$ cat src/rtl/fetch_sequencer.sv
// fetch_sequencer: owns the fetch PC, issues single reads to a multi-cycle
// instruction memory, buffers one returned instruction for decode, follows
// branch redirects from execute and freezes after delivering an HLT.
module fetch_sequencer #(
  parameter logic [15:0] RESET_PC = 16'h0000,
  parameter logic [3:0]  HLT_OPC  = 4'hF
) (
  input  logic        clk,
  input  logic        rst_n,
  output logic        imem_req,
  output logic [15:0] imem_addr,
  input  logic [15:0] imem_rdata,
  input  logic        imem_valid,
  output logic [15:0] instr,
  output logic [15:0] instr_pc,
  output logic [15:0] instr_pc_plus2,
  output logic        instr_valid,
  input  logic        decode_ready,
  input  logic        redirect_en,
  input  logic [15:0] redirect_pc,
  output logic        halted
);

  typedef enum logic [2:0] {
    ST_FETCH  = 3'd0,
    ST_WAIT   = 3'd1,
    ST_DRAIN  = 3'd2,
    ST_HOLD   = 3'd3,
    ST_HALTED = 3'd4
  } state_e;

  // Instruction addresses are halfword aligned; bit 0 is never honoured.
  localparam logic [15:0] RESET_PC_ALIGNED = RESET_PC & 16'hFFFE;

  state_e      state_q, state_d;
  logic [15:0] pc_q, pc_d;
  logic [15:0] instr_q, instr_d;
  logic [15:0] instr_pc_q, instr_pc_d;
  logic [15:0] instr_pc_plus2_q, instr_pc_plus2_d;
  logic        instr_valid_q, instr_valid_d;
  logic        halted_q, halted_d;

  logic [15:0] redirect_target_s;
  logic [15:0] pc_inc_s;
  logic        is_hlt_s;

  assign redirect_target_s = redirect_pc & 16'hFFFE;
  assign pc_inc_s          = pc_q + 16'd2;          // wraps FFFE -> 0000
  assign is_hlt_s          = (instr_q[15:12] == HLT_OPC);

  // State and datapath registers; reset drops any in-flight transaction.
  always_ff @(posedge clk or negedge rst_n) begin
    if (!rst_n) begin
      state_q          <= ST_FETCH;
      pc_q             <= RESET_PC_ALIGNED;
      instr_q          <= 16'h0000;
      instr_pc_q       <= 16'h0000;
      instr_pc_plus2_q <= 16'h0000;
      instr_valid_q    <= 1'b0;
      halted_q         <= 1'b0;
    end else begin
      state_q          <= state_d;
      pc_q             <= pc_d;
      instr_q          <= instr_d;
      instr_pc_q       <= instr_pc_d;
      instr_pc_plus2_q <= instr_pc_plus2_d;
      instr_valid_q    <= instr_valid_d;
      halted_q         <= halted_d;
    end
  end

  // Next-state and datapath update: one request in flight, redirect wins.
  always_comb begin
    state_d          = state_q;
    pc_d             = pc_q;
    instr_d          = instr_q;
    instr_pc_d       = instr_pc_q;
    instr_pc_plus2_d = instr_pc_plus2_q;

    case (state_q)
      ST_FETCH: begin
        // Request is already on the bus this cycle; a redirect must still
        // drain its response before the new target can be fetched.
        if (redirect_en) begin
          pc_d    = redirect_target_s;
          state_d = ST_DRAIN;
        end else begin
          state_d = ST_WAIT;
        end
      end
      ST_WAIT: begin
        if (redirect_en) begin
          pc_d = redirect_target_s;
          if (imem_valid) begin
            state_d = ST_FETCH;
          end else begin
            state_d = ST_DRAIN;
          end
        end else if (imem_valid) begin
          instr_d          = imem_rdata;
          instr_pc_d       = pc_q;
          instr_pc_plus2_d = pc_inc_s;
          pc_d             = pc_inc_s;
          state_d          = ST_HOLD;
        end else begin
          state_d = ST_WAIT;
        end
      end
      ST_DRAIN: begin
        if (redirect_en) begin
          pc_d = redirect_target_s;
        end else begin
          pc_d = pc_q;
        end
        if (imem_valid) begin
          state_d = ST_FETCH;
        end else begin
          state_d = ST_DRAIN;
        end
      end
      ST_HOLD: begin
        // Redirect squashes the buffered instruction even if decode takes it.
        if (redirect_en) begin
          pc_d    = redirect_target_s;
          state_d = ST_FETCH;
        end else if (decode_ready) begin
          if (is_hlt_s) begin
            state_d = ST_HALTED;
          end else begin
            state_d = ST_FETCH;
          end
        end else begin
          state_d = ST_HOLD;
        end
      end
      ST_HALTED: begin
        state_d = ST_HALTED;
      end
      default: begin
        state_d = ST_FETCH;
        pc_d    = RESET_PC_ALIGNED;
      end
    endcase

    // Status flags are registered copies of the state being entered.
    instr_valid_d = (state_d == ST_HOLD);
    halted_d      = (state_d == ST_HALTED);
  end

  // Memory request strobe decoded from the current state.
  always_comb begin
    imem_req = 1'b0;
    if (state_q == ST_FETCH) begin
      imem_req = 1'b1;
    end else begin
      imem_req = 1'b0;
    end
  end

  assign imem_addr      = pc_q;
  assign instr          = instr_q;
  assign instr_pc       = instr_pc_q;
  assign instr_pc_plus2 = instr_pc_plus2_q;
  assign instr_valid    = instr_valid_q;
  assign halted         = halted_q;

endmodule

$ cat config.mk
export PLATFORM = asap7
export DESIGN_NAME = fetch_sequencer
export DESIGN_NICKNAME = d
export VERILOG_FILES = /design/src/rtl/fetch_sequencer.sv
export SDC_FILE = /design/constraint.sdc
export NUM_CORES = 1
export LEC_CHECK = 0
export CAP_MARGIN = 25
export CELL_PAD_IN_SITES_DETAIL_PLACEMENT = 1
export CELL_PAD_IN_SITES_GLOBAL_PLACEMENT = 1
export CORE_ASPECT_RATIO = 0.9
export CORE_MARGIN = 1
export CORE_UTILIZATION = 35
export CORNER = BC
export DETAILED_ROUTE_END_ITERATION = 7
export DONT_BUFFER_PORTS = 1
export MAX_ROUTING_LAYER = M5
export PLACE_DENSITY = 0.73
export SLEW_MARGIN = 20
export SYNTH_ARGS = -nofsm -noshare
export SYNTH_HDL_FRONTEND = slang
export SYNTH_SLANG_ARGS = --single-unit
$ cat constraint.sdc
# times in ps, capacitances in fF
create_clock -name clk -period 195 [get_ports clk]
set_clock_uncertainty 20 [all_clocks]
set_input_delay 39 -clock clk [delete_from_list [all_inputs] [get_ports clk]]
set_output_delay 39 -clock clk [all_outputs]
set_load 1 [all_outputs]
## Yosys cells after proc, flatten, opt, wreduce, memory -nomap -nowiden

Cells that the tools add are included.
W data, S select, Z words.

- Bitwise operators: 2
- Multiplexer cells: 13
- Add/subtract/negate cells: 1
- Reduce and logical (&&, ||, !) cells: 4
- Equality and inequality tests: 9

Operators by type and width:

| kind | number |
|---|---|
| $mux W16 | 3 |
| $pmux W16 S3 | 1 |
| $add A16 B2 Y16 const B | 1 |
| $pmux W3 S5 | 1 |
| $mux W3 | 4 |
| $eq A3 B2 Y1 const B | 3 |
| $eq A3 B3 Y1 const B | 2 |
| $mux W2 | 3 |
| $reduce_and A3 Y1 | 2 |
| $eq A4 B4 Y1 const B | 1 |
| $eq A3 B1 Y1 const B | 1 |
| $logic_not A3 Y1 | 1 |
| $ne A3 B3 Y1 const B | 1 |
| $reduce_or A3 Y1 | 1 |
| $ne A2 B1 Y1 const B | 1 |
| $not A1 Y1 | 2 |
| $mux W1 | 1 |

- Output and inout bits: 67
- Register bits: 69
- Bits of input ports: 37

## Longest topological paths before layout

Gate-level depths: netlist of the first run.

- Word-level depth: 6
- Depth in mapped cells: 7
- Depth with buffers taken out: 4

## Worst setup path before layout of the first run

Ideal clock, no wire load.

- Path kind: flip-flop to flip-flop
- Start point: reg pc_q[3] (netlist: imem_addr[3])
- End point: reg pc_q[15] (netlist: imem_addr[15])
- Stages on the path, launching flop included: 6
- Path slack: -4.8 ps
- Period minus slack after synthesis: 199.8 ps
- Buffers on the path: 1
- Arrival: 165.2 ps
- Cells stage by stage: DFFASRHQNx1 > OR4x2 > BUFx6f > NOR3x1 > AO32x1 > AO22x2

- Cells in the longest elaborated chain, start to end: 4

RTL lines:

| element | line | text |
|---|---|---|
| start: declaration | 36 | `logic [15:0] pc_q, pc_d;` |
| start signal: assignment | 63 | `pc_q <= pc_d;` |
| $add A16 B2 Y16 | 48 | `assign pc_inc_s = pc_q + 16'd2;` |
| $mux W16 | 99 | `end else if (imem_valid) begin` |
| $mux W16 | 92 | `if (redirect_en) begin` |
| $pmux W16 S3 | 80 | `case (state_q)` |

No other way between the ends. The select of a mux whose other input is x is not followed.
A chain may end at the register's enable or synchronous reset.

## Final worst setup path of the first run

- Start point: reg pc_q[1] (netlist: imem_addr[1])
- End point: reg pc_q[15] (netlist: imem_addr[15])

The elaborated chain is that of the path after synthesis.

==> impl_metrics.json, run 1 <==
{
  "tightest_slew_ps": 48.3,
  "drc": 0,
  "fillCellCount": 983,
  "core_area_um2": 145,
  "num_rows": 42,
  "cts_tree": "done",
  "worstHoldStart": "imem_rdata[4]",
  "fin_ws_ps": -4.63,
  "violations": "setup timing",
  "vias_per_cell": 6.43,
  "netlist_instances": 367,
  "post-route-util_pct": 48.9,
  "antenna_cells": 0,
  "m4WireLength_um": 119,
  "cts_buffers": 9,
  "clk_pin_slew_ps": 15,
  "reg2reg_from": "imem_addr[1]",
  "cap_viol_max_count": 0,
  "grt_max_degree": 66,
  "slew_headroom_pct": 84.9,
  "wl_mm": 1.36,
  "ios": 104,
  "setup_violations": 22,
  "cp_top_family": "simple AND/OR/NAND/NOR gates",
  "ir_drop_mv": 4.19,
  "final_common_cell": "BUFx2",
  "die_w_um": 14.8,
  "min_path_type": "in2reg",
  "hold_viol_final": 0,
  "layout_common_cells": "BUFx2 (74), INVx1 (65), DFFASRHQNx1 (65), TIEHIx1 (65), BUFx3 (47)",
  "dp_hpwl_um": 924,
  "drt_pass1_iterations": 3,
  "synth.distinct_cells": 35,
  "crit_buf_inv": 1,
  "synth-seq-cells": 65,
  "drt_iter0_drc": 86,
  "fin_crit_ps": 200,
  "synth_area_um2": 51.8,
  "drv_slew": 0,
  "yosysWarnings": 1,
  "required_ps": 208,
  "numClockSinks": 65,
  "finalNetCount": 592,
  "dieArea_um2": 201,
  "worstSetupPathType": "reg2reg",
  "cp-start-kind": "flip-flop",
  "seq_area_frac_synth_pct": 47.6,
  "rsz0062_at_grt": "true",
  "startpoint": "imem_addr[1]",
  "wl_per_cell_um": 2.12,
  "syn_to_final_growth_pct": 36.4,
  "wl_m2_um": 502,
  "gp_congestion": 0.569,
  "grt-ovfl-total": 0,
  "ant_nets": 0,
  "cp_slowest_stage_delay_ps": 51,
  "crit_arrival_ps": 213,
  "p_per_area_mw_per_mm2": 12700,
  "clockRootBuffer": "BUFx4",
  "cp_max_fo": 4,
  "worstSetupEndpointType": "flip-flop",
  "wl_m3_um": 651,
  "whs_ps": 7.70,
  "max_freq_ghz": 5.01,
  "die_h_um": 13.5,
  "status": "finished, violations left",
  "cp_slowest_cell": "DFFASRHQNx1",
  "period_share_pct": 102,
  "leakage_nw": 42.0,
  "grt_pass1_vias": 4076,
  "syn_avg_cell_area_um2": 0.141,
  "grt_pass1_wl_mm": 2.08,
  "grt_usage_pct": 10.8,
  "crit_chain": "OR4x2, BUFx3, NOR3x1, AO32x1, AO22x2",
  "initial_core_util_pct": 35.8,
  "clock_path_buffers": 2,
  "htree_levels": 3,
  "drive_gt1_share_pct": 44.2,
  "clk_latency_ps": 47,
  "vias": 4136,
  "port_buffers": 0
}
## cells by family after synthesis
kind of cell	after synthesis	synth area share, %
buf+inv	101	11.4
compound gates	99	21.4
simple gates	93	17.3
flops	65	47.6
xor+xnor	7	2.17
other cells	2	0.169
## cell type report
type	count	area (um^2)	area share (%)
Clock buffer	15	2.10	2.97
Sequential cell	65	24.6	34.9
Tie cell	68	2.97	4.21
Timing Repair Buffer	142	13.4	19.0
Inverter	70	3.16	4.48
Multi-Input combinational cell	199	21.9	31.0
Tap cell	84	2.45	3.47
## cells in the mapped netlist
library cell | instances | share of area (%)
INVx1 | 69 | 5.8
DFFASRHQNx1 | 65 | 48
AND2x2 | 30 | 5.1
AO21x1 | 27 | 4.6
NAND2x1 | 23 | 3.9
AO32x1 | 22 | 5.0
OA21x2 | 22 | 4.3
BUFx2 | 17 | 2.4
AO22x1 | 11 | 2.8
AND3x1 | 9 | 1.5
BUFx3 | 7 | 1.2
OR3x1 | 7 | 1.2
XNOR2x2 | 7 | 2.2
NOR3x1 | 6 | 1.9
BUFx6f | 5 | 1.4
NOR2x1 | 4 | 0.68
OAI21x1 | 4 | 0.90
OR4x1 | 4 | 0.79
OR5x1 | 4 | 0.90
AO22x2 | 3 | 0.84
AO222x2 | 2 | 0.68
AOI21x1 | 2 | 0.45
BUFx4f | 2 | 0.45
OA22x2 | 2 | 0.56
OA31x2 | 2 | 0.84
OR2x2 | 2 | 0.34
AND2x4 | 1 | 0.28
AO21x2 | 1 | 0.20
INVx2 | 1 | 0.11
NAND3x1 | 1 | 0.31
NOR2x2 | 1 | 0.28
OAI22x1 | 1 | 0.28
OR4x2 | 1 | 0.23
TIEHIx1 | 1 | 0.084
TIELOx1 | 1 | 0.084
## final timing paths
path | slack (ps) | end | cells past startpoint
max | -5 | imem_addr[15] | 5
min | 8 | instr[4] | 4
max reg2reg | -5 | imem_addr[15] | 5
min reg2reg | 19 | instr_pc_plus2[13] | 1
max in group asynchronous | 122 | instr[11] | 4
min in group asynchronous | 8 | instr_pc_plus2[15] | 4
## report_power, final
part           switching (mW)  internal, mW
sequential            0.00629         0.311
combinational          0.0624        0.0597
clock                   0.178         0.276
## repair_timing
item,CTS,global route
gates resized for setup,4,31
pin swaps,7,14
hold endpoints to repair,106,59
hold buffers,69,4
gates cloned,1,1
setup buffers,12,8
setup endpoints to repair,20,56
## state kept, by name, summed over array words and instances (netlist names)
name	flops
halted	1
instr	16
instr_pc_plus2	15
imem_addr	15
state_q	2
instr_pc	15
instr_valid	1
## metal layers
layer  vias to the layer above  share of wire [%]  track usage [%]
M7                           -                  0                -
M6                           0                  0                -
M5                           0                6.4             3.19
M4                          80                8.7             3.18
M3                         254                 48             17.0
M2                        2281                 37             17.2
M1                        1521                  -                -
## tightest hold or removal path, delay by kind of cell
family	cells	cell delay (ps)
simple gates	1	13
compound gates	1	12
buf+inv	2	23
## metrics by stage
stage / setup WS (ps) / instances / area, um^2 / total power [mW] / TNS, ps
after detailed placement: -3.02 / 532 / 59.0 / 0.391 / -7.78
after floorplan: -4.84 / 433 / 54.7 / 0.378 / -16.0
after global routing: -8.04 / 643 / 70.6 / 0.922 / -164
final: -4.63 / 643 / 70.6 / 0.894 / -57.0
after CTS: -2.92 / 628 / 67.4 / 0.885 / -15.7
after global placement: -0.652 / 532 / 59.0 / 0.390 / -0.652
Note: power is estimated with default switching activity, not from simulation.
==> run 2: changes to the inputs <==
--- a/config.mk
+++ b/config.mk
@@ -14,2 +14,3 @@
 export CORNER = BC
+export CTS_BUF_LIST = BUFx16f_ASAP7_75t_R
 export DETAILED_ROUTE_END_ITERATION = 7
--- a/constraint.sdc
+++ b/constraint.sdc
@@ -5,2 +5,2 @@
 set_output_delay 39 -clock clk [all_outputs]
-set_load 1 [all_outputs]
+set_load 5 [all_outputs]
==> impl_metrics.json, run 2 (same netlist as run 1, synthesis figures left out) <==
{
  "fillCellCount": 974,
  "wl_per_cell_um": 2.17,
  "grt_usage_pct": 10.5,
  "cp_slowest_stage_delay_ps": 53,
  "fin_crit_ps": 202,
  "wl_mm": 1.32,
  "clock_path_buffers": 2,
  "die_h_um": 13.5,
  "drv_slew": 0,
  "grt_max_degree": 66,
  "vias": 3992,
  "min_path_type": "in2reg",
  "worstSetupEndpointType": "flip-flop",
  "drive_gt1_share_pct": 37.9,
  "required_ps": 208,
  "finalNetCount": 556,
  "combinationalPowerShare_pct": 10.7,
  "slew_headroom_pct": 83.9,
  "ant_nets": 0,
  "finalPower_mw": 1.08,
  "whs_ps": 4.54,
  "cap_viol_max_count": 0,
  "cp_max_fo": 8,
  "p_per_area_mw_per_mm2": 15800,
  "clk_pin_slew_ps": 8,
  "layout_common_cells": "INVx1 (69), DFFASRHQNx1 (65), TIEHIx1 (65)",
  "max_freq_ghz": 4.96,
  "syn_to_final_growth_pct": 31.7,
  "clk_latency_ps": 37,
  "ir_drop_mv": 6.70,
  "final_common_cell": "INVx1",
  "core_area_um2": 145,
  "grt-ovfl-total": 0,
  "worstSetupPathType": "reg2reg",
  "period_share_pct": 103,
  "drc": 0,
  "cp_slowest_cell": "DFFASRHQNx1",
  "tightest_slew_ps": 51.5,
  "cts_buffers": 9,
  "dieArea_um2": 201,
  "violations": "setup timing",
  "crit_chain": "OR5x1, BUFx6f, OR3x1, AO32x1, AO22x2",
  "drt_pass1_iterations": 3,
  "p_clk_share_pct": 59.5,
  "vias_per_cell": 6.59,
  "num_rows": 42,
  "clockRootBuffer": "BUFx16f",
  "initial_core_util_pct": 35.8,
  "largest_register_ffs": 16,
  "crit_arrival_ps": 214,
  "die_w_um": 14.8,
  "fin_ws_ps": -6.69,
  "ios": 104,
  "cp_top_family": "simple AND/OR/NAND/NOR gates",
  "grt_pass1_vias": 3765,
  "setup_violations": 9,
  "reg2reg_setup_slack_ps": -7,
  "cts_tree": "done",
  "antenna_cells": 0,
  "numClockSinks": 65,
  "status": "finished, violations left",
  "switching_power_uw": 290,
  "hold_viol_final": 0,
  "p_int_uw": 786,
  "leakage_nw": 40.2,
  "port_buffers": 0,
  "sequentialPowerShare_pct": 29.8,
  "htree_levels": 3,
  "fin_cells": 606,
  "grt_pass1_wl_mm": 2.01,
  "gp_congestion": 0.572,
  "dp_cells": 535,
  "cp-start-kind": "flip-flop",
  "swShare_pct": 27.0,
  "rsz0062_at_grt": "true",
  "crit_buf_inv": 1,
  "drt_iter0_drc": 63,
  "dp_hpwl_um": 941
}
[run 2: path summary, 6_finish.rpt]
path,depth (start not counted),startpoint,end
setup reg to reg,5,imem_addr[5],imem_addr[8]
hold reg to reg,1,instr_pc_plus2[13],instr_pc_plus2[13]
setup / recovery,5,imem_addr[5],imem_addr[8]
min in group asynchronous,3,rst_n,instr_pc[8]
max in group asynchronous,4,rst_n,instr_valid
hold / removal,3,imem_valid,state_q[1]
[run 2: timing repair]
action                                  CTS  global route
hold buffers                             35             2
endpoints found under the setup margin   22            42
hold endpoints to repair                 99             6
pin swaps                                 7            10
setup buffers                            10             8
resized for setup                         9            11
gates cloned                              1             0
[run 2: power by group through the flow]
stage / Combinational [mW] / Clock [mW] / Sequential [mW]
floorplan: 0.0622 / 0 / 0.327
global placement: 0.0756 / 0 / 0.326
detailed placement: 0.0764 / 0 / 0.326
CTS: 0.107 / 0.649 / 0.321
global route: 0.121 / 0.666 / 0.321
finish: 0.115 / 0.640 / 0.321
[run 2: per-layer routing]
layer | vias up | GRT usage [%] | share of wire (%) | wire, um
M1 | 1448 | - | - | -
M4 | 81 | 3.20 | 8.9 | 117
M5 | 0 | 4.13 | 7.1 | 94
M2 | 2225 | 16.7 | 38 | 495
M3 | 238 | 15.8 | 46 | 611
M6 | 0 | - | 0 | 0
M7 | - | - | 0 | 0
[run 2: through the flow]
| stage | util (%) | TNS, ps | setup slack, ps | area (um^2) |
|---|---|---|---|---|
| 3_5_place_dp | 41.0 | -25.6 | -6.15 | 59.3 |
| 4_1_cts | 45.7 | -7.55 | -3.24 | 66.1 |
| 5_1_grt | 47.2 | -56.6 | -7.81 | 68.2 |
| 2_1_floorplan | - | -19.9 | -4.90 | 54.7 |
| 3_3_place_gp | 41.0 | -15.9 | -4.52 | 59.3 |
| 6_report | 47.2 | -21.0 | -6.69 | 68.2 |
[run 2: area by class of cell]
type | count | area (um^2) | area share, %
repair buffers | 106 | 10.4 | 15.2
clock inverters | 5 | 0.233 | 0.342
tie cells | 68 | 2.97 | 4.36
inverters | 70 | 3.15 | 4.62
clock buffers | 9 | 2.89 | 4.23
multi-input cells | 199 | 21.5 | 31.5
well taps | 84 | 2.45 | 3.59
flip-flops and latches | 65 | 24.6 | 36.1
[run 2: tightest hold or removal path, delay by kind of cell]
family          cells  cell delay, ps
compound gates      1              16
simple gates        1              13
buf+inv             1               3
